Note: the PDK is modified. The flow below ran on IHP SG13G2 with a modified .lib file, in which the cells' delays, pin capacitances and power were randomly rescaled. The results are therefore not those of the original IHP SG13G2. The other PDK files (.lef, .gds, wire RC) are unchanged.

$ cat src/rtl/laser_event_detect.sv
// Purpose: hysteresis pulse detector on the filtered laser stream; emits one peak/pos/width/ts record per qualified pulse.
// Latency: event_vld_o rises on the cycle after the edge that accepts the sample ending the pulse.
// Backpressure: none; accepts one sample per clock and always runs at input rate.
module laser_event_detect #(
  parameter real TCQ        = 0.1,
  parameter int  DATA_WIDTH = 16,
  parameter int  CNT_WIDTH  = 16,
  parameter int  HOLD_WIDTH = 8
) (
  input  logic                  clk_i,
  input  logic                  rst_n_i,
  input  logic                  cfg_en_i,
  input  logic [DATA_WIDTH-1:0] cfg_thr_hi_i,
  input  logic [DATA_WIDTH-1:0] cfg_thr_lo_i,
  input  logic [CNT_WIDTH-1:0]  cfg_min_width_i,
  input  logic [HOLD_WIDTH-1:0] cfg_holdoff_i,
  input  logic                  lp_laser_vld_i,
  input  logic [DATA_WIDTH-1:0] lp_laser_data_i,
  output logic                  event_vld_o,
  output logic [DATA_WIDTH-1:0] event_peak_o,
  output logic [CNT_WIDTH-1:0]  event_peak_pos_o,
  output logic [CNT_WIDTH-1:0]  event_width_o,
  output logic [CNT_WIDTH-1:0]  event_ts_o,
  output logic                  event_sat_o,
  output logic                  busy_o
);

  // TCQ is a clock-to-q delay used only by behavioural models; this
  // block is purely synthesizable, so it only guards against nonsense values.
  if (TCQ < 0.0) begin : g_tcq_invalid
    logic tcq_invalid_unused;
  end

  localparam logic [CNT_WIDTH-1:0]  CNT_ONE    = {{(CNT_WIDTH-1){1'b0}}, 1'b1};
  localparam logic [CNT_WIDTH-1:0]  CNT_MAX    = {CNT_WIDTH{1'b1}};
  localparam logic [CNT_WIDTH-1:0]  CNT_MAX_M1 = CNT_MAX - CNT_ONE;
  localparam logic [HOLD_WIDTH-1:0] HOLD_ONE   = {{(HOLD_WIDTH-1){1'b0}}, 1'b1};

  typedef enum logic [1:0] {
    IDLE    = 2'd0,
    ABOVE   = 2'd1,
    HOLDOFF = 2'd2
  } state_t;

  state_t state;
  state_t state_nxt;

  // free-running sample timestamp
  logic [CNT_WIDTH-1:0]  sample_cnt;

  // in-flight event tracking
  logic [CNT_WIDTH-1:0]  width_q;
  logic [DATA_WIDTH-1:0] peak_q;
  logic [CNT_WIDTH-1:0]  pos_q;
  logic [CNT_WIDTH-1:0]  ts_q;
  logic                  sat_q;

  // configuration captured when an event opens
  logic [CNT_WIDTH-1:0]  min_width_q;
  logic [HOLD_WIDTH-1:0] holdoff_q;

  // remaining samples to ignore after a reported event
  logic [HOLD_WIDTH-1:0] hcnt_q;

  // per-sample decisions from the FSM
  logic evt_start;
  logic evt_grow;
  logic evt_emit;
  logic hold_dec;

  logic above_hi;
  logic below_lo;
  logic width_ok;
  logic new_peak;

  // thresholds are compared live; min width uses the value latched at start
  assign above_hi = (lp_laser_data_i >= cfg_thr_hi_i);
  assign below_lo = (lp_laser_data_i <  cfg_thr_lo_i);
  assign width_ok = (width_q >= min_width_q);
  assign new_peak = (lp_laser_data_i >  peak_q);

  assign busy_o = (state != IDLE);

  // state register
  always_ff @(posedge clk_i or negedge rst_n_i) begin
    if (!rst_n_i) begin
      state <= IDLE;
    end else begin
      state <= state_nxt;
    end
  end

  // next-state and per-sample action decode; disable wins over everything
  always_comb begin
    state_nxt = state;
    evt_start = 1'b0;
    evt_grow  = 1'b0;
    evt_emit  = 1'b0;
    hold_dec  = 1'b0;
    if (!cfg_en_i) begin
      state_nxt = IDLE;
    end else if (lp_laser_vld_i) begin
      case (state)
        IDLE: begin
          if (above_hi) begin
            evt_start = 1'b1;
            state_nxt = ABOVE;
          end
        end
        ABOVE: begin
          if (below_lo) begin
            if (width_ok) begin
              evt_emit  = 1'b1;
              state_nxt = (holdoff_q == '0) ? IDLE : HOLDOFF;
            end else begin
              state_nxt = IDLE;
            end
          end else begin
            evt_grow = 1'b1;
          end
        end
        HOLDOFF: begin
          hold_dec = 1'b1;
          if (hcnt_q <= HOLD_ONE) begin
            state_nxt = IDLE;
          end
        end
        default: begin
          state_nxt = IDLE;
        end
      endcase
    end
  end

  // timestamp counter: counts accepted samples, parked at zero while disabled
  always_ff @(posedge clk_i or negedge rst_n_i) begin
    if (!rst_n_i) begin
      sample_cnt <= '0;
    end else if (!cfg_en_i) begin
      sample_cnt <= '0;
    end else if (lp_laser_vld_i) begin
      sample_cnt <= sample_cnt + CNT_ONE;
    end
  end

  // event accumulator: open on start, track first peak and saturating width
  always_ff @(posedge clk_i or negedge rst_n_i) begin
    if (!rst_n_i) begin
      width_q     <= '0;
      peak_q      <= '0;
      pos_q       <= '0;
      ts_q        <= '0;
      sat_q       <= 1'b0;
      min_width_q <= '0;
      holdoff_q   <= '0;
    end else if (evt_start) begin
      width_q     <= CNT_ONE;
      peak_q      <= lp_laser_data_i;
      pos_q       <= '0;
      ts_q        <= sample_cnt;
      sat_q       <= 1'b0;
      min_width_q <= cfg_min_width_i;
      holdoff_q   <= cfg_holdoff_i;
    end else if (evt_grow) begin
      if (new_peak) begin
        peak_q <= lp_laser_data_i;
        pos_q  <= width_q;
      end
      if (width_q != CNT_MAX) begin
        width_q <= width_q + CNT_ONE;
      end
      if (width_q >= CNT_MAX_M1) begin
        sat_q <= 1'b1;
      end
    end
  end

  // holdoff countdown: armed by a reported event, stepped by each held sample
  always_ff @(posedge clk_i or negedge rst_n_i) begin
    if (!rst_n_i) begin
      hcnt_q <= '0;
    end else if (!cfg_en_i) begin
      hcnt_q <= '0;
    end else if (evt_emit) begin
      hcnt_q <= holdoff_q;
    end else if (hold_dec) begin
      hcnt_q <= hcnt_q - HOLD_ONE;
    end
  end

  // output record: one-cycle strobe, fields hold until the next report
  always_ff @(posedge clk_i or negedge rst_n_i) begin
    if (!rst_n_i) begin
      event_vld_o      <= 1'b0;
      event_peak_o     <= '0;
      event_peak_pos_o <= '0;
      event_width_o    <= '0;
      event_ts_o       <= '0;
      event_sat_o      <= 1'b0;
    end else begin
      event_vld_o <= evt_emit;
      if (evt_emit) begin
        event_peak_o     <= peak_q;
        event_peak_pos_o <= pos_q;
        event_width_o    <= width_q;
        event_ts_o       <= ts_q;
        event_sat_o      <= sat_q;
      end
    end
  end

endmodule

$ cat config.mk
export PLATFORM = ihp-sg13g2
export DESIGN_NAME = laser_event_detect
export DESIGN_NICKNAME = d
export VERILOG_FILES = /design/src/rtl/laser_event_detect.sv
export SDC_FILE = /design/constraint.sdc
export NUM_CORES = 1
export LEC_CHECK = 0
export BUFFER_PORTS_ARGS = -buffer_cell sg13g2_buf_4
export CAP_MARGIN = 30
export CORE_ASPECT_RATIO = 0.75
export CORE_MARGIN = 25
export CORE_UTILIZATION = 51
export DETAILED_ROUTE_END_ITERATION = 6
export LIB_FILES = /design/modified/sg13g2_stdcell_typ_1p20V_25C.lib
export PLACE_DENSITY = 0.82
export SLEW_MARGIN = 25
export SYNTH_ARGS = -nofsm -noshare
export SYNTH_HDL_FRONTEND = slang
export SYNTH_SLANG_ARGS = --single-unit
$ cat constraint.sdc
create_clock -name clk_i -period 4.1 [get_ports clk_i]
set_input_delay 0 -clock clk_i [delete_from_list [all_inputs] [get_ports clk_i]]
set_output_delay 0 -clock clk_i [all_outputs]
set_load 0.05 [all_outputs]
$ cat ihp-sg13g2_excerpts/config.mk
# Some lines of ihp-sg13g2/config.mk
# The design's config.mk overrides what is set with ?=.
export DONT_USE_CELLS += \
sg13g2_lgcp_1 \
sg13g2_sighold \
sg13g2_slgcp_1 \
sg13g2_dfrbp_2
export MIN_ROUTING_LAYER    ?= Metal2
export MAX_ROUTING_LAYER    ?= Metal5
$ cat ihp-sg13g2_excerpts/tech.lef
# Some lines of ihp-sg13g2/lef/sg13g2_tech.lef
LAYER Metal1
  TYPE ROUTING ;
  DIRECTION HORIZONTAL ;
  PITCH 0.42 ;
  WIDTH 0.16 ;
END Metal1
LAYER Metal2
  TYPE ROUTING ;
  DIRECTION VERTICAL ;
  PITCH 0.48 ;
  WIDTH 0.20 ;
END Metal2
LAYER Metal3
  TYPE ROUTING ;
  DIRECTION HORIZONTAL ;
  PITCH 0.42 ;
  WIDTH 0.20 ;
END Metal3
LAYER Metal4
  TYPE ROUTING ;
  DIRECTION VERTICAL ;
  PITCH 0.48 ;
  WIDTH 0.20 ;
END Metal4
LAYER Metal5
  TYPE ROUTING ;
  DIRECTION HORIZONTAL ;
  PITCH 0.42 ;
  WIDTH 0.20 ;
END Metal5
# Some lines of ihp-sg13g2/lef/sg13g2_stdcell.lef
SITE CoreSite
  CLASS CORE ;
  SIZE 0.48 BY 3.78 ;
END CoreSite
$ cat ihp-sg13g2_excerpts/setRC.tcl
# Some lines of ihp-sg13g2/setRC.tcl
# Resistance in kohm and capacitance in pF, per um of wire. Final timing uses extracted values instead.
set_layer_rc -layer Metal2 -resistance 2.53519E-03 -capacitance 1.69121E-04
set_layer_rc -layer Metal3 -resistance 1.54329E-03 -capacitance 1.82832E-04
set_layer_rc -layer Metal4 -resistance 6.31424E-04 -capacitance 1.66454E-04
set_layer_rc -layer Metal5 -resistance 6.84051E-04 -capacitance 8.57431E-05
set_wire_rc -signal -resistance 2.07259E-03 -capacitance 1.73072E-04
set_wire_rc -clock -resistance 2.48603E-03 -capacitance 1.44812E-04
$ cat ihp-sg13g2_excerpts/modified/cells.lib
/* modified .lib (not the original values) */
/* An excerpt, not the whole library; the values are the modified ones that the flow read. Cells:
   for some kinds of gate, the type with the most instances after synthesis. Some cells of the worst
   setup path after layout are included. Some of that path's arcs have their delay table, with only
   the index points near the path's slews and loads. Where several tables fit an arc's edges, the
   slowest sets its delay; tables that set no delay on this path are left out. The other tables are
   samples, cut to their first index points. Everything else is left out. */
/* /design/modified/sg13g2_stdcell_typ_1p20V_25C.lib (modified) */
library (sg13g2_stdcell_typ_1p20V_25C) {
  delay_model : table_lookup;
  capacitive_load_unit (1,pf);
  leakage_power_unit : "1pW";
  time_unit : "1ns";
  voltage_unit : "1V";
  nom_voltage : 1.2;
  power_lut_template (POWER_7x7ds1) {
    variable_1 : input_transition_time;
    variable_2 : total_output_net_capacitance;
  }
  lu_table_template (TIMING_DELAY_7x7ds1) {
    variable_1 : input_net_transition;
    variable_2 : total_output_net_capacitance;
  }
  power_lut_template (passive_POWER_7x1ds1) {
    variable_1 : input_transition_time;
  }
  cell (sg13g2_a221oi_1) {
    area : 14.5152;
    pin (Y) {
      direction : "output";
      function : "!((A1*A2)+(B1*B2)+C1)";
      timing () {
        related_pin : "B2";
        timing_sense : negative_unate;
        timing_type : combinational;
        when : "(A1 * !A2 * B1 * !C1)";
        cell_fall (TIMING_DELAY_7x7ds1) {
          index_1 ("0.0966, 0.174");
          index_2 ("0.0234, 0.039");
          values ( \
            "0.191226, 0.259368", \
            "0.225462, 0.29616" \
          );
        }
      }
    }
    pin (A1) {
      direction : "input";
      capacitance : 0.00225458;
      rise_capacitance : 0.00223535;
      fall_capacitance : 0.00227381;
    }
    pin (A2) {
      direction : "input";
      capacitance : 0.00228188;
      rise_capacitance : 0.00231858;
      fall_capacitance : 0.00224518;
    }
    pin (B1) {
      direction : "input";
      capacitance : 0.00222264;
      rise_capacitance : 0.00221632;
      fall_capacitance : 0.00222897;
    }
    pin (B2) {
      direction : "input";
      capacitance : 0.00229565;
      rise_capacitance : 0.00234479;
      fall_capacitance : 0.00224651;
    }
    pin (C1) {
      direction : "input";
      capacitance : 0.00217048;
      rise_capacitance : 0.00222936;
      fall_capacitance : 0.00211161;
    }
  }
  cell (sg13g2_a22oi_1) {
    area : 10.8486;
    cell_leakage_power : 80.5417;
    pin (Y) {
      direction : "output";
      function : "!((A1*A2)+(B1*B2))";
    }
    pin (A1) {
      direction : "input";
      capacitance : 0.00235874;
      rise_capacitance : 0.00234123;
      fall_capacitance : 0.00237625;
    }
    pin (A2) {
      direction : "input";
      capacitance : 0.00235272;
      rise_capacitance : 0.00239177;
      fall_capacitance : 0.00231369;
    }
    pin (B1) {
      direction : "input";
      capacitance : 0.00230878;
      rise_capacitance : 0.00241304;
      fall_capacitance : 0.00220453;
    }
    pin (B2) {
      direction : "input";
      capacitance : 0.0022917;
      rise_capacitance : 0.00233988;
      fall_capacitance : 0.00224352;
    }
  }
  cell (sg13g2_and2_1) {
    area : 9.072;
    cell_leakage_power : 70.1811;
    pin (X) {
      direction : "output";
      function : "(A*B)";
      timing () {
        related_pin : "A";
        timing_sense : positive_unate;
        timing_type : combinational;
        cell_rise (TIMING_DELAY_7x7ds1) {
          index_1 ("0.0186, 0.0966");
          index_2 ("0.001, 0.0234, 0.039");
          values ( \
            "0.0762421, 0.155344, 0.205603", \
            "0.11326, 0.193482, 0.243653" \
          );
        }
      }
    }
    pin (A) {
      direction : "input";
      capacitance : 0.00190692;
      rise_capacitance : 0.00190828;
      fall_capacitance : 0.00190556;
    }
    pin (B) {
      direction : "input";
      capacitance : 0.00190209;
      rise_capacitance : 0.00194212;
      fall_capacitance : 0.00186206;
    }
  }
  cell (sg13g2_buf_1) {
    area : 7.2576;
    cell_leakage_power : 119.142;
    pin (X) {
      direction : "output";
      function : "A";
      timing () {
        related_pin : "A";
        timing_sense : positive_unate;
        timing_type : combinational;
        cell_rise (TIMING_DELAY_7x7ds1) {
          index_1 ("0.0966, 0.174, 0.3294, 0.6408, 1.263");
          index_2 ("0.0234, 0.039, 0.0648");
          values ( \
            "0.13729, 0.177445, 0.243515", \
            "0.157117, 0.197196, 0.263377", \
            "0.186488, 0.226491, 0.292373", \
            "0.229087, 0.268748, 0.334546", \
            "0.289958, 0.329547, 0.39482" \
          );
        }
      }
    }
    pin (A) {
      direction : "input";
      capacitance : 0.00258026;
      rise_capacitance : 0.00261371;
      fall_capacitance : 0.00254682;
    }
  }
  cell (sg13g2_dfrbpq_1) {
    area : 48.9888;
    cell_leakage_power : 290.994;
    pin (Q) {
      direction : "output";
      function : "IQ";
      timing () {
        related_pin : "CLK";
        timing_sense : non_unate;
        timing_type : rising_edge;
        cell_fall (TIMING_DELAY_7x7ds1) {
          index_1 ("0.0186, 0.0966, 0.174");
          index_2 ("0.0234, 0.039");
          values ( \
            "0.209118, 0.243731", \
            "0.246853, 0.281603", \
            "0.272107, 0.306819" \
          );
        }
      }
    }
    pin (CLK) {
      direction : "input";
      capacitance : 0.00210496;
      rise_capacitance : 0.00225671;
      fall_capacitance : 0.00192791;
      internal_power () {
        rise_power (passive_POWER_7x1ds1) {
          index_1 ("0.0186, 0.0966, 0.174");
          values ( \
            "0.0109363, 0.0105539, 0.01058" \
          );
        }
      }
    }
    pin (D) {
      direction : "input";
      capacitance : 0.00107891;
      rise_capacitance : 0.00107124;
      fall_capacitance : 0.00108659;
    }
    pin (RESET_B) {
      direction : "input";
      capacitance : 0.00386586;
      rise_capacitance : 0.00387341;
      fall_capacitance : 0.00385957;
    }
    ff (IQ,IQN) {
      clear : "RESET_B'";
      clocked_on : "CLK";
      next_state : "D";
    }
  }
  cell (sg13g2_inv_1) {
    area : 5.4432;
    cell_leakage_power : 66.1534;
    pin (Y) {
      direction : "output";
      function : "!(A)";
      timing () {
        related_pin : "A";
        timing_sense : negative_unate;
        timing_type : combinational;
        cell_rise (TIMING_DELAY_7x7ds1) {
          index_1 ("0.0186, 0.0966");
          index_2 ("0.001, 0.0234, 0.039");
          values ( \
            "0.0178913, 0.0738603, 0.111479", \
            "0.0346551, 0.11082, 0.149938" \
          );
        }
      }
    }
    pin (A) {
      direction : "input";
      capacitance : 0.00309685;
      rise_capacitance : 0.00315274;
      fall_capacitance : 0.00304097;
    }
  }
  cell (sg13g2_mux2_1) {
    area : 18.144;
    cell_leakage_power : 125.633;
    pin (X) {
      direction : "output";
      function : "(!S*A0)+(S*A1)";
      timing () {
        related_pin : "S";
        timing_sense : negative_unate;
        timing_type : combinational;
        when : "(A0 * !A1)";
        cell_fall (TIMING_DELAY_7x7ds1) {
          index_1 ("0.0186, 0.0966, 0.174");
          index_2 ("0.001, 0.0234");
          values ( \
            "0.148309, 0.219012", \
            "0.184031, 0.254657", \
            "0.206795, 0.277294" \
          );
        }
      }
      internal_power () {
        related_pin : "S";
        rise_power (POWER_7x7ds1) {
          index_1 ("0.0186, 0.0966, 0.174");
          index_2 ("0.001, 0.0234, 0.039");
          values ( \
            "0.00662604, 0.00690388, 0.00692396", \
            "0.00655936, 0.00682311, 0.00686574", \
            "0.00653659, 0.00674865, 0.00679362" \
          );
        }
      }
    }
    pin (A0) {
      direction : "input";
      capacitance : 0.00211322;
      rise_capacitance : 0.00214549;
      fall_capacitance : 0.00208094;
    }
    pin (A1) {
      direction : "input";
      capacitance : 0.0021923;
      rise_capacitance : 0.00222444;
      fall_capacitance : 0.00216016;
    }
    pin (S) {
      direction : "input";
      capacitance : 0.00383824;
      rise_capacitance : 0.00387341;
      fall_capacitance : 0.00380306;
    }
  }
  cell (sg13g2_nand2b_1) {
    area : 9.072;
    cell_leakage_power : 102.894;
    pin (Y) {
      direction : "output";
      function : "!(!A_N*B)";
      internal_power () {
        related_pin : "B";
        rise_power (POWER_7x7ds1) {
          index_1 ("0.0186, 0.0966");
          index_2 ("0.001, 0.0234");
          values ( \
            "0.00189448, 0.00203647", \
            "0.00176033, 0.00191415" \
          );
        }
      }
    }
    pin (A_N) {
      direction : "input";
      capacitance : 0.00235429;
      rise_capacitance : 0.00238571;
      fall_capacitance : 0.00232287;
    }
    pin (B) {
      direction : "input";
      capacitance : 0.00317664;
      rise_capacitance : 0.0033009;
      fall_capacitance : 0.00305239;
    }
  }
  cell (sg13g2_nand3_1) {
    area : 9.072;
    pin (Y) {
      direction : "output";
      function : "!(A*B*C)";
      timing () {
        related_pin : "A";
        timing_sense : negative_unate;
        timing_type : combinational;
        cell_fall (TIMING_DELAY_7x7ds1) {
          index_1 ("0.0966, 0.174, 0.3294, 0.6408");
          index_2 ("0.001, 0.0234, 0.039");
          values ( \
            "0.0833047, 0.260497, 0.372809", \
            "0.10276, 0.302795, 0.417329", \
            "0.129775, 0.373448, 0.499349", \
            "0.169018, 0.482027, 0.632714" \
          );
        }
      }
    }
    pin (A) {
      direction : "input";
      capacitance : 0.00302376;
      rise_capacitance : 0.00306153;
      fall_capacitance : 0.00298599;
    }
    pin (B) {
      direction : "input";
      capacitance : 0.00315996;
      rise_capacitance : 0.00327066;
      fall_capacitance : 0.00304927;
    }
    pin (C) {
      direction : "input";
      capacitance : 0.00312813;
      rise_capacitance : 0.00325526;
      fall_capacitance : 0.00300099;
    }
  }
  cell (sg13g2_nor2_1) {
    area : 7.2576;
    cell_leakage_power : 68.8265;
    pin (Y) {
      direction : "output";
      function : "!(A+B)";
    }
    pin (A) {
      direction : "input";
      capacitance : 0.00237173;
      rise_capacitance : 0.0023495;
      fall_capacitance : 0.00239396;
    }
    pin (B) {
      direction : "input";
      capacitance : 0.00227687;
      rise_capacitance : 0.00233436;
      fall_capacitance : 0.00221937;
    }
  }
  cell (sg13g2_nor2b_1) {
    area : 9.072;
    pin (Y) {
      direction : "output";
      function : "!(A+!B_N)";
      timing () {
        related_pin : "B_N";
        timing_sense : positive_unate;
        timing_type : combinational;
        cell_fall (TIMING_DELAY_7x7ds1) {
          index_1 ("0.0966, 0.174");
          index_2 ("0.001, 0.0234");
          values ( \
            "0.112635, 0.179944", \
            "0.137926, 0.206431" \
          );
        }
      }
    }
    pin (A) {
      direction : "input";
      capacitance : 0.00228031;
      rise_capacitance : 0.00233796;
      fall_capacitance : 0.00222267;
    }
    pin (B_N) {
      direction : "input";
      capacitance : 0.00176743;
      rise_capacitance : 0.00179098;
      fall_capacitance : 0.00174388;
    }
  }
  cell (sg13g2_nor4_2) {
    area : 21.7728;
    pin (Y) {
      direction : "output";
      function : "!(A+B+C+D)";
      timing () {
        related_pin : "B";
        timing_sense : negative_unate;
        timing_type : combinational;
        cell_rise (TIMING_DELAY_7x7ds1) {
          index_1 ("0.0966, 0.174, 0.3294");
          index_2 ("0.001, 0.0468, 0.078");
          values ( \
            "0.160762, 0.497648, 0.723205", \
            "0.180906, 0.523553, 0.749588", \
            "0.208663, 0.572677, 0.799927" \
          );
        }
      }
    }
    pin (A) {
      direction : "input";
      capacitance : 0.00449193;
      rise_capacitance : 0.00444003;
      fall_capacitance : 0.00454381;
    }
    pin (B) {
      direction : "input";
      capacitance : 0.00445938;
      rise_capacitance : 0.00444585;
      fall_capacitance : 0.00447291;
    }
    pin (C) {
      direction : "input";
      capacitance : 0.00442421;
      rise_capacitance : 0.00444612;
      fall_capacitance : 0.0044023;
    }
    pin (D) {
      direction : "input";
      capacitance : 0.0043165;
      rise_capacitance : 0.00446057;
      fall_capacitance : 0.00417242;
    }
  }
  cell (sg13g2_o21ai_1) {
    area : 9.072;
    cell_leakage_power : 63.32;
    pin (Y) {
      direction : "output";
      function : "!((A1+A2)*B1)";
      timing () {
        related_pin : "A1";
        timing_sense : negative_unate;
        timing_type : combinational;
        cell_rise (TIMING_DELAY_7x7ds1) {
          index_1 ("0.0186, 0.0966, 0.174");
          index_2 ("0.001, 0.0234, 0.039");
          values ( \
            "0.0795414, 0.266116, 0.393871", \
            "0.113464, 0.304678, 0.43277", \
            "0.135522, 0.33768, 0.466241" \
          );
        }
      }
    }
    pin (A1) {
      direction : "input";
      capacitance : 0.00380985;
      rise_capacitance : 0.00391452;
      fall_capacitance : 0.00370518;
    }
    pin (A2) {
      direction : "input";
      capacitance : 0.00377488;
      rise_capacitance : 0.00398612;
      fall_capacitance : 0.00356364;
    }
    pin (B1) {
      direction : "input";
      capacitance : 0.00362688;
      rise_capacitance : 0.00372857;
      fall_capacitance : 0.00352519;
    }
  }
  cell (sg13g2_or2_1) {
    area : 9.072;
    cell_leakage_power : 64.3412;
    pin (X) {
      direction : "output";
      function : "(A+B)";
      timing () {
        related_pin : "A";
        timing_sense : positive_unate;
        timing_type : combinational;
        cell_rise (TIMING_DELAY_7x7ds1) {
          index_1 ("0.0186, 0.0966, 0.174");
          index_2 ("0.001, 0.0234, 0.039");
          values ( \
            "0.0772224, 0.167607, 0.22711", \
            "0.128137, 0.219238, 0.278814", \
            "0.160971, 0.253264, 0.312783" \
          );
        }
      }
    }
    pin (A) {
      direction : "input";
      capacitance : 0.00241938;
      rise_capacitance : 0.00241011;
      fall_capacitance : 0.00242863;
    }
    pin (B) {
      direction : "input";
      capacitance : 0.00225118;
      rise_capacitance : 0.00230198;
      fall_capacitance : 0.00220036;
    }
  }
  cell (sg13g2_xnor2_1) {
    area : 14.5152;
    cell_leakage_power : 196.715;
    pin (Y) {
      direction : "output";
      function : "!(A^B)";
      timing () {
        related_pin : "A";
        timing_sense : non_unate;
        timing_type : combinational;
        cell_rise (TIMING_DELAY_7x7ds1) {
          index_1 ("0.0186, 0.0966");
          index_2 ("0.001, 0.0234");
          values ( \
            "0.056028, 0.192007", \
            "0.0843959, 0.22514" \
          );
        }
      }
    }
    pin (A) {
      direction : "input";
      capacitance : 0.00432878;
      rise_capacitance : 0.00435433;
      fall_capacitance : 0.00430322;
    }
    pin (B) {
      direction : "input";
      capacitance : 0.003918;
      rise_capacitance : 0.0039344;
      fall_capacitance : 0.0039016;
    }
  }
}
# results with the modified .lib
Yosys cells after proc, flatten, opt, wreduce, memory -nomap -nowiden:

Index checks and enable logic that the tools add are counted.
Widths: inputs -> output; s select.

* flip-flop bits (word level): 181
* latch bits: 0
* bits in writable memories: 0
* memory bits (read-only): 0
* input port bits: 76
* output and inout port bits: 67
* memories: 0

* $add $sub $neg: 3
* multiply operators: 0
* divide/modulo/power cells: 0
* magnitude comparators: 6
* eq/ne operators: 8
* shift operators: 0
* multiplexer cells: 41
* bitwise logic cells: 0
* reductions and logical operators: 11

Operator list (count)
* $mux 16: 11
* $add 16x1->16 const B: 2
* $ge 16x16->1: 2
* $mux 8: 3
* $mux 1: 19
* $ge 16x16->1 const B: 1
* $gt 16x16->1: 1
* $lt 16x16->1: 1
* $ne 16x16->1 const B: 1
* $mux 2: 7
* $reduce_bool 2->1: 5
* $ne 3x3->1 const B: 3
* $le 8x1->1 const B: 1
* $logic_not 8->1: 1
* $sub 8x1->8 const B: 1
* $pmux 2 s3: 1
* $reduce_and 2->1: 3
* $reduce_and 4->1: 1
* $ne 3x1->1 const B: 1
* $eq 2x1->1 const B: 1
* $eq 2x2->1 const B: 1
* $logic_not 2->1: 1
* $ne 2x1->1 const B: 1

Longest topological paths before layout:

* depth after elaboration: 8
* mapped depth: 13
* depth with buffers taken out: 8

Least setup slack after synthesis:

Ideal clock, no wire load.

* path kind: register -> register
* start: reg sample_cnt[0]
* end: reg sample_cnt[15]
* setup time: 0.122 ns
* data arrival time: 1.562 ns
* data required time: 3.978 ns
* path slack: 2.416 ns
* cell stages (with the launch flop): 12
* buffers on the path: 3
* clock period less this slack: 1.684 ns
* cells stage by stage: dfrbpq_1 -> and4_1 -> buf_2 -> and3_1 -> buf_2 -> and4_1 -> buf_2 -> nand4_1 -> nor2_2 -> nand4_1 -> xor2_1 -> nor2_2

* longest elaborated chain between the ends: 3

Ends and longest elaborated chain
* start: declaration: RTL line 49 `logic [CNT_WIDTH-1:0] sample_cnt;`
* start signal: assignment: RTL line 142 `sample_cnt <= sample_cnt + CNT_ONE;`
* $add 16x1->16: RTL line 142
* $mux 16: RTL line 141 `end else if (lp_laser_vld_i) begin`
* $mux 16: RTL line 139 `end else if (!cfg_en_i) begin`

No other way between the ends. The select of a mux whose other input is x is not followed.
A chain may end at the register's enable or synchronous reset.

Final worst setup path:

* start: reg width_q[14]
* end: reg event_width_o[15]

* longest elaborated chain between the ends: 6

Ends and longest elaborated chain
* start: declaration: RTL line 52 `logic [CNT_WIDTH-1:0] width_q;`
* start signal: assignment: RTL line 170 `width_q <= width_q + CNT_ONE;`
* $ge 16x16->1: RTL line 79 `assign width_ok = (width_q >= min_width_q);`
* $mux 1: RTL line 112 `if (width_ok) begin`
* $mux 1: RTL line 111 `if (below_lo) begin`
* $mux 1: RTL line 103 `case (state)`
* $mux 1: RTL line 102 `end else if (lp_laser_vld_i) begin`
* $mux 1: RTL line 100 `if (!cfg_en_i) begin`
* end signal: assignment: RTL line 205 `event_width_o <= width_q;`
* end: declaration: RTL line 22 `output logic [CNT_WIDTH-1:0] event_width_o,`

No other way between the ends.

Use of the excerpt's cells after synthesis:

Instances and area
* dfrbpq_1: count 181, total area 8867.0 um2
* mux2_1: count 127, total area 2304.3 um2
* nand2b_1: count 57, total area 517.1 um2
* inv_1: count 45, total area 244.9 um2
* o21ai_1: count 44, total area 399.2 um2
* nor2_1: count 41, total area 297.6 um2
* a22oi_1: count 32, total area 347.2 um2
* nor2b_1: count 29, total area 263.1 um2
* buf_1: count 23, total area 166.9 um2
* nand3_1: count 22, total area 199.6 um2
* a221oi_1: count 17, total area 246.8 um2
* and2_1: count 17, total area 154.2 um2
* xnor2_1: count 16, total area 232.2 um2
* or2_1: count 4, total area 36.3 um2
* nor4_2: count 2, total area 43.5 um2
* types not in the excerpt (18): count 188, total area 1946.9 um2
* total: count 845, total area 16266.7 um2

Worst setup path after layout, arc by arc:

Loads are pin plus wire capacitance. Wire resistance can move a delay away from a plain table lookup.

* path kind: register -> register
* clock arrival at the launching flip-flop: 0.3417 ns

Arcs
* dfrbpq_1: timing arc CLK -> Q, edges rise -> fall, wire delay to the input 0.0000 ns, input slew 0.0227 ns, load capacitance 0.0312 pF, cell delay 0.2282 ns, output arrival 0.5699 ns
* nor2b_1: timing arc B_N -> Y, edges fall -> fall, wire delay to the input 0.0004 ns, input slew 0.1011 ns, load capacitance 0.0027 pF, cell delay 0.1192 ns, output arrival 0.6895 ns
* nor4_1: timing arc A -> Y, edges fall -> rise, wire delay to the input 0.0000 ns, input slew 0.0303 ns, load capacitance 0.0075 pF, cell delay 0.2407 ns, output arrival 0.9302 ns
* nand3_1: timing arc A -> Y, edges rise -> fall, wire delay to the input 0.0001 ns, input slew 0.2207 ns, load capacitance 0.0032 pF, cell delay 0.1314 ns, output arrival 1.0617 ns
* nor3_1: timing arc A -> Y, edges fall -> rise, wire delay to the input 0.0000 ns, input slew 0.1013 ns, load capacitance 0.0036 pF, cell delay 0.1550 ns, output arrival 1.2168 ns
* a221oi_1: timing arc B2 -> Y, edges rise -> fall, wire delay to the input 0.0000 ns, input slew 0.1142 ns, load capacitance 0.0370 pF, cell delay 0.2581 ns, output arrival 1.4749 ns
* nor4_2: timing arc B -> Y, edges fall -> rise, wire delay to the input 0.0012 ns, input slew 0.2658 ns, load capacitance 0.0472 pF, cell delay 0.5551 ns, output arrival 2.0312 ns
* buf_1: timing arc A -> X, edges rise -> rise, wire delay to the input 0.0004 ns, input slew 0.5395 ns, load capacitance 0.0372 pF, cell delay 0.2501 ns, output arrival 2.2817 ns
* buf_1: timing arc A -> X, edges rise -> rise, wire delay to the input 0.0011 ns, input slew 0.1466 ns, load capacitance 0.0396 pF, cell delay 0.1911 ns, output arrival 2.4740 ns
* buf_1: timing arc A -> X, edges rise -> rise, wire delay to the input 0.0009 ns, input slew 0.1534 ns, load capacitance 0.0438 pF, cell delay 0.2036 ns, output arrival 2.6785 ns
* mux2_1: timing arc S -> X, edges rise -> fall, wire delay to the input 0.0003 ns, input slew 0.1690 ns, load capacitance 0.0040 pF, cell delay 0.2147 ns, output arrival 2.8935 ns

* data arrival time: 2.8935 ns
* data required time: 4.3338 ns
* path slack: 1.4402 ns

# results with the modified .lib
==> flow_summary_export.csv <==
group,metric,value,unit
outcome,status,"finished, violations left",
outcome,violations,"fanout limit",
setup_path,crit_buf_inv,3,
timing,fin_setup_tns,0,ps
setup_path,worstSetupPathType,"reg2reg",
timing,tightest_slew,539,ps
clock_tree,clk_pin_slew_worst_paths,20,ps
global_routing,first_global_vias,7330,
power_and_ir_drop,p_total,4990,uW
yosys,seq_area_frac_synth,54.5,%
timing,max_clock_freq,0.376,GHz
timing,skew,14.0,ps
placement,dp_slack,1470,ps
setup_path,critical-path-max-stage-delay,560,ps
routing,drt_first_pass_iters,4,
setup_path,cp.required,4330,ps
clock_tree,cts_buffer_depth,3,
clock_tree,cts_root_buffer,"buf_8",
timing,maxSlewViolCount,0,
yosys,yosys-top-cells-area,"dfrbpq_1 55%, mux2_1 14%, nand2b_1 3.2%, nand2_1 2.5%, o21ai_1 2.5%",
cells_and_area,syn_to_final_growth,26.8,%
timing,final-hold-violation-count,0,
clock_tree,h-tree-depth,5,
timing,slew_headroom,78.5,%
floorplan,design.die.area,52400,um^2
routing,via_per_inst,6.30,
power_and_ir_drop,power_density,242,nW/um^2
global_routing,grtUsageTotal,8.37,%
floorplan,start_util,52.4,%
yosys,synth_cell_types,33,
floorplan,core,31100,um^2
routing,vias,6980,
setup_path,start_kind,"register",
flow_run,cap_violations,0,
routing,drc,0,
clock_tree,numCtsBuffers,49,
setup_path,crit_top_cell,"buf_1",
floorplan,pin_count,143,
timing,setup_ws,1440,ps
floorplan,die_y,205,um
timing,setup_viol_count_final,0,
cells_and_area,design_area,20600,um^2
floorplan,n_tap_cell,0,
setup_path,crit_chain,"nor2b_1, nor4_1, nand3_1, nor3_1, a221oi_1, nor4_2, buf_1, buf_1, buf_1, mux2_1",
setup_path,worstPathArrival,2890,ps
yosys,synth_common_cells,"181 x dfrbpq_1, 127 x mux2_1, 57 x nand2b_1",
routing,drtIter0Drc,458,
cells_and_area,drive_above_1_share,18.1,%
timing,rsz0062_at_grt,"no",
yosys,synth_fp_nets,921,
setup_path,endpoint_kind,"register",
placement,placed_area,18300,um^2
floorplan,dieWidth,256,um
setup_path,crit_fanout,8,
timing,post-route-period-util,64.9,%
timing,drv_fanout,1,
yosys,yosysMostFrequentCell,"dfrbpq_1",
yosys,syn_area,16300,um^2
placement,dp_hpwl,25300,um
power_and_ir_drop,ir_drop,5550,uV
timing,layout_min_cycle_time,2660,ps
routing,wl,33300,um
clock_tree,tritoncts,"done",
global_routing,grt_antenna_before_repair,0,
cells_and_area,nets,1175,
floorplan,rows,40,
placement,portBuffers,142,
yosys,ys_ff_latch,181,
worst_hold_path,min_path_type,"in2reg",
global_routing,overflow,0,
yosys,ys_warn_count,1,
routing,wl_per_cell,30.0,um
yosys,netlist.area_leader.share,54.5,%
yosys,synthFlopType,"dfrbpq_1",
setup_path,critPathSlowestCell,"nor4_2",
clock_tree,cts_resized,0,
setup_path,crit_family,"simple AND/OR/NAND/NOR gates",
placement,gp_congestion,0.534,
global_routing,grt_start_max_net_pins,17,
yosys,syn_area_per_cell,19.3,um^2
power_and_ir_drop,leakage,0.527,uW
yosys,synth_cells,845,
global_routing,grt_first_pass_wirelength,51300,um
clock_tree,cts.sinks,181,
clock_tree,worstSkewPairLatency,360,ps
yosys,yosys.area.top_type,"dfrbpq_1",
cells_and_area,insertedDiodeCount,0,
routing,ant_nets,0,
## logic make-up (layout without fill, tap and decap cells)
| family | after synthesis | after routing | synth area share (%) |
|---|---|---|---|
| mux | 127 | 127 | 14.2 |
| xor+xnor | 31 | 31 | 2.77 |
| flops | 181 | 181 | 54.5 |
| buf+inv | 95 | 358 | 4.51 |
| simple gates | 282 | 282 | 15.5 |
| compound gates | 129 | 129 | 8.51 |
## sequential cells by signal (all words and copies together), names as in the netlist
signal            flops
pos_q                16
holdoff_q             8
event_ts_o           16
sample_cnt           16
event_peak_pos_o     16
event_sat_o           1
state                 2
min_width_q          16
peak_q               16
hcnt_q                8
ts_q                 16
event_width_o        16
width_q              16
event_vld_o           1
sat_q                 1
event_peak_o         16
## final timing paths
path | depth (start not counted) | start | slack, ps | endpoint
max | 10 | width_q[14]$_DFFE_PN0P_ | 1440 | event_width_o[15]$_DFFE_PN0P_
min | 4 | cfg_thr_hi_i[15] | 180 | width_q[14]$_DFFE_PN0P_
max reg2reg | 10 | width_q[14]$_DFFE_PN0P_ | 1440 | event_width_o[15]$_DFFE_PN0P_
min reg2reg | 2 | pos_q[4]$_DFFE_PN0P_ | 300 | pos_q[4]$_DFFE_PN0P_
max in group asynchronous | 7 | rst_n_i | 2940 | pos_q[12]$_DFFE_PN0P_
min in group asynchronous | 2 | rst_n_i | 190 | holdoff_q[2]$_DFFE_PN0P_
## metrics by stage
step	instances	util [%]	hold WS (ps)
floorplan	845	-	97.0
global placement	1004	59.0	196
detailed placement	1004	59.0	196
CTS	1108	66.4	147
global route	1108	66.4	144
finish	1108	66.4	176
## layer usage
layer	up-vias	share of wire (%)	wire [um]	GRT usage [%]
Metal1	3613	-	-	-
Metal2	3220	53	17700	20.7
Metal3	143	44	14800	13.5
Metal4	4	2.1	694	0
Metal5	-	0.14	46	0
## tightest hold or removal path: stages
cell     delay [ps]
buf_4            60
o21ai_1          80
and2_1          200
a22oi_1         110
## what timing repair did
action / in CTS / in global routing
hold endpoints to repair: 65 / 0
hold buffers: 44 / 0
setup buffers: 0 / 0
## report_power, final
group	internal [uW]	total (uW)	switching, uW
clock	1030	1570	540
combinational	287	605	318
sequential	2690	2810	121
total	4010	4990	979
## area by class of cell
| type | count | area, um^2 |
|---|---|---|
| clock buffers | 60 | 1580 |
| multi-input cells | 569 | 6670 |
| fillers | 1383 | 10400 |
| repair buffers | 253 | 3270 |
| flip-flops and latches | 181 | 8870 |
| inverters | 45 | 245 |
## cell usage in the layout (no fill, tap or decap)
master,netlist,final
a21o_1,12,12
a21oi_1,20,20
a21oi_2,4,4
a221oi_1,17,17
a22oi_1,32,32
and2_1,17,17
and3_1,5,5
and4_1,4,4
buf_1,23,78
buf_16,0,16
buf_4,6,142
buf_8,3,33
dfrbpq_1,181,181
dlygate4sd3_1,0,44
inv_1,45,45
mux2_1,127,127
nand2_1,55,55
nand2b_1,57,57
nand3_1,22,22
nand3b_1,1,1
nand4_1,11,11
nor2_1,41,41
nor2_2,2,2
nor2b_1,29,29
nor3_1,16,16
nor3_2,1,1
nor4_1,9,9
nor4_2,2,2
o21ai_1,44,44
or2_1,4,4
or3_1,3,3
or4_1,3,3
xnor2_1,16,16
xor2_1,15,15
Note: power is estimated with default switching activity, not from simulation.
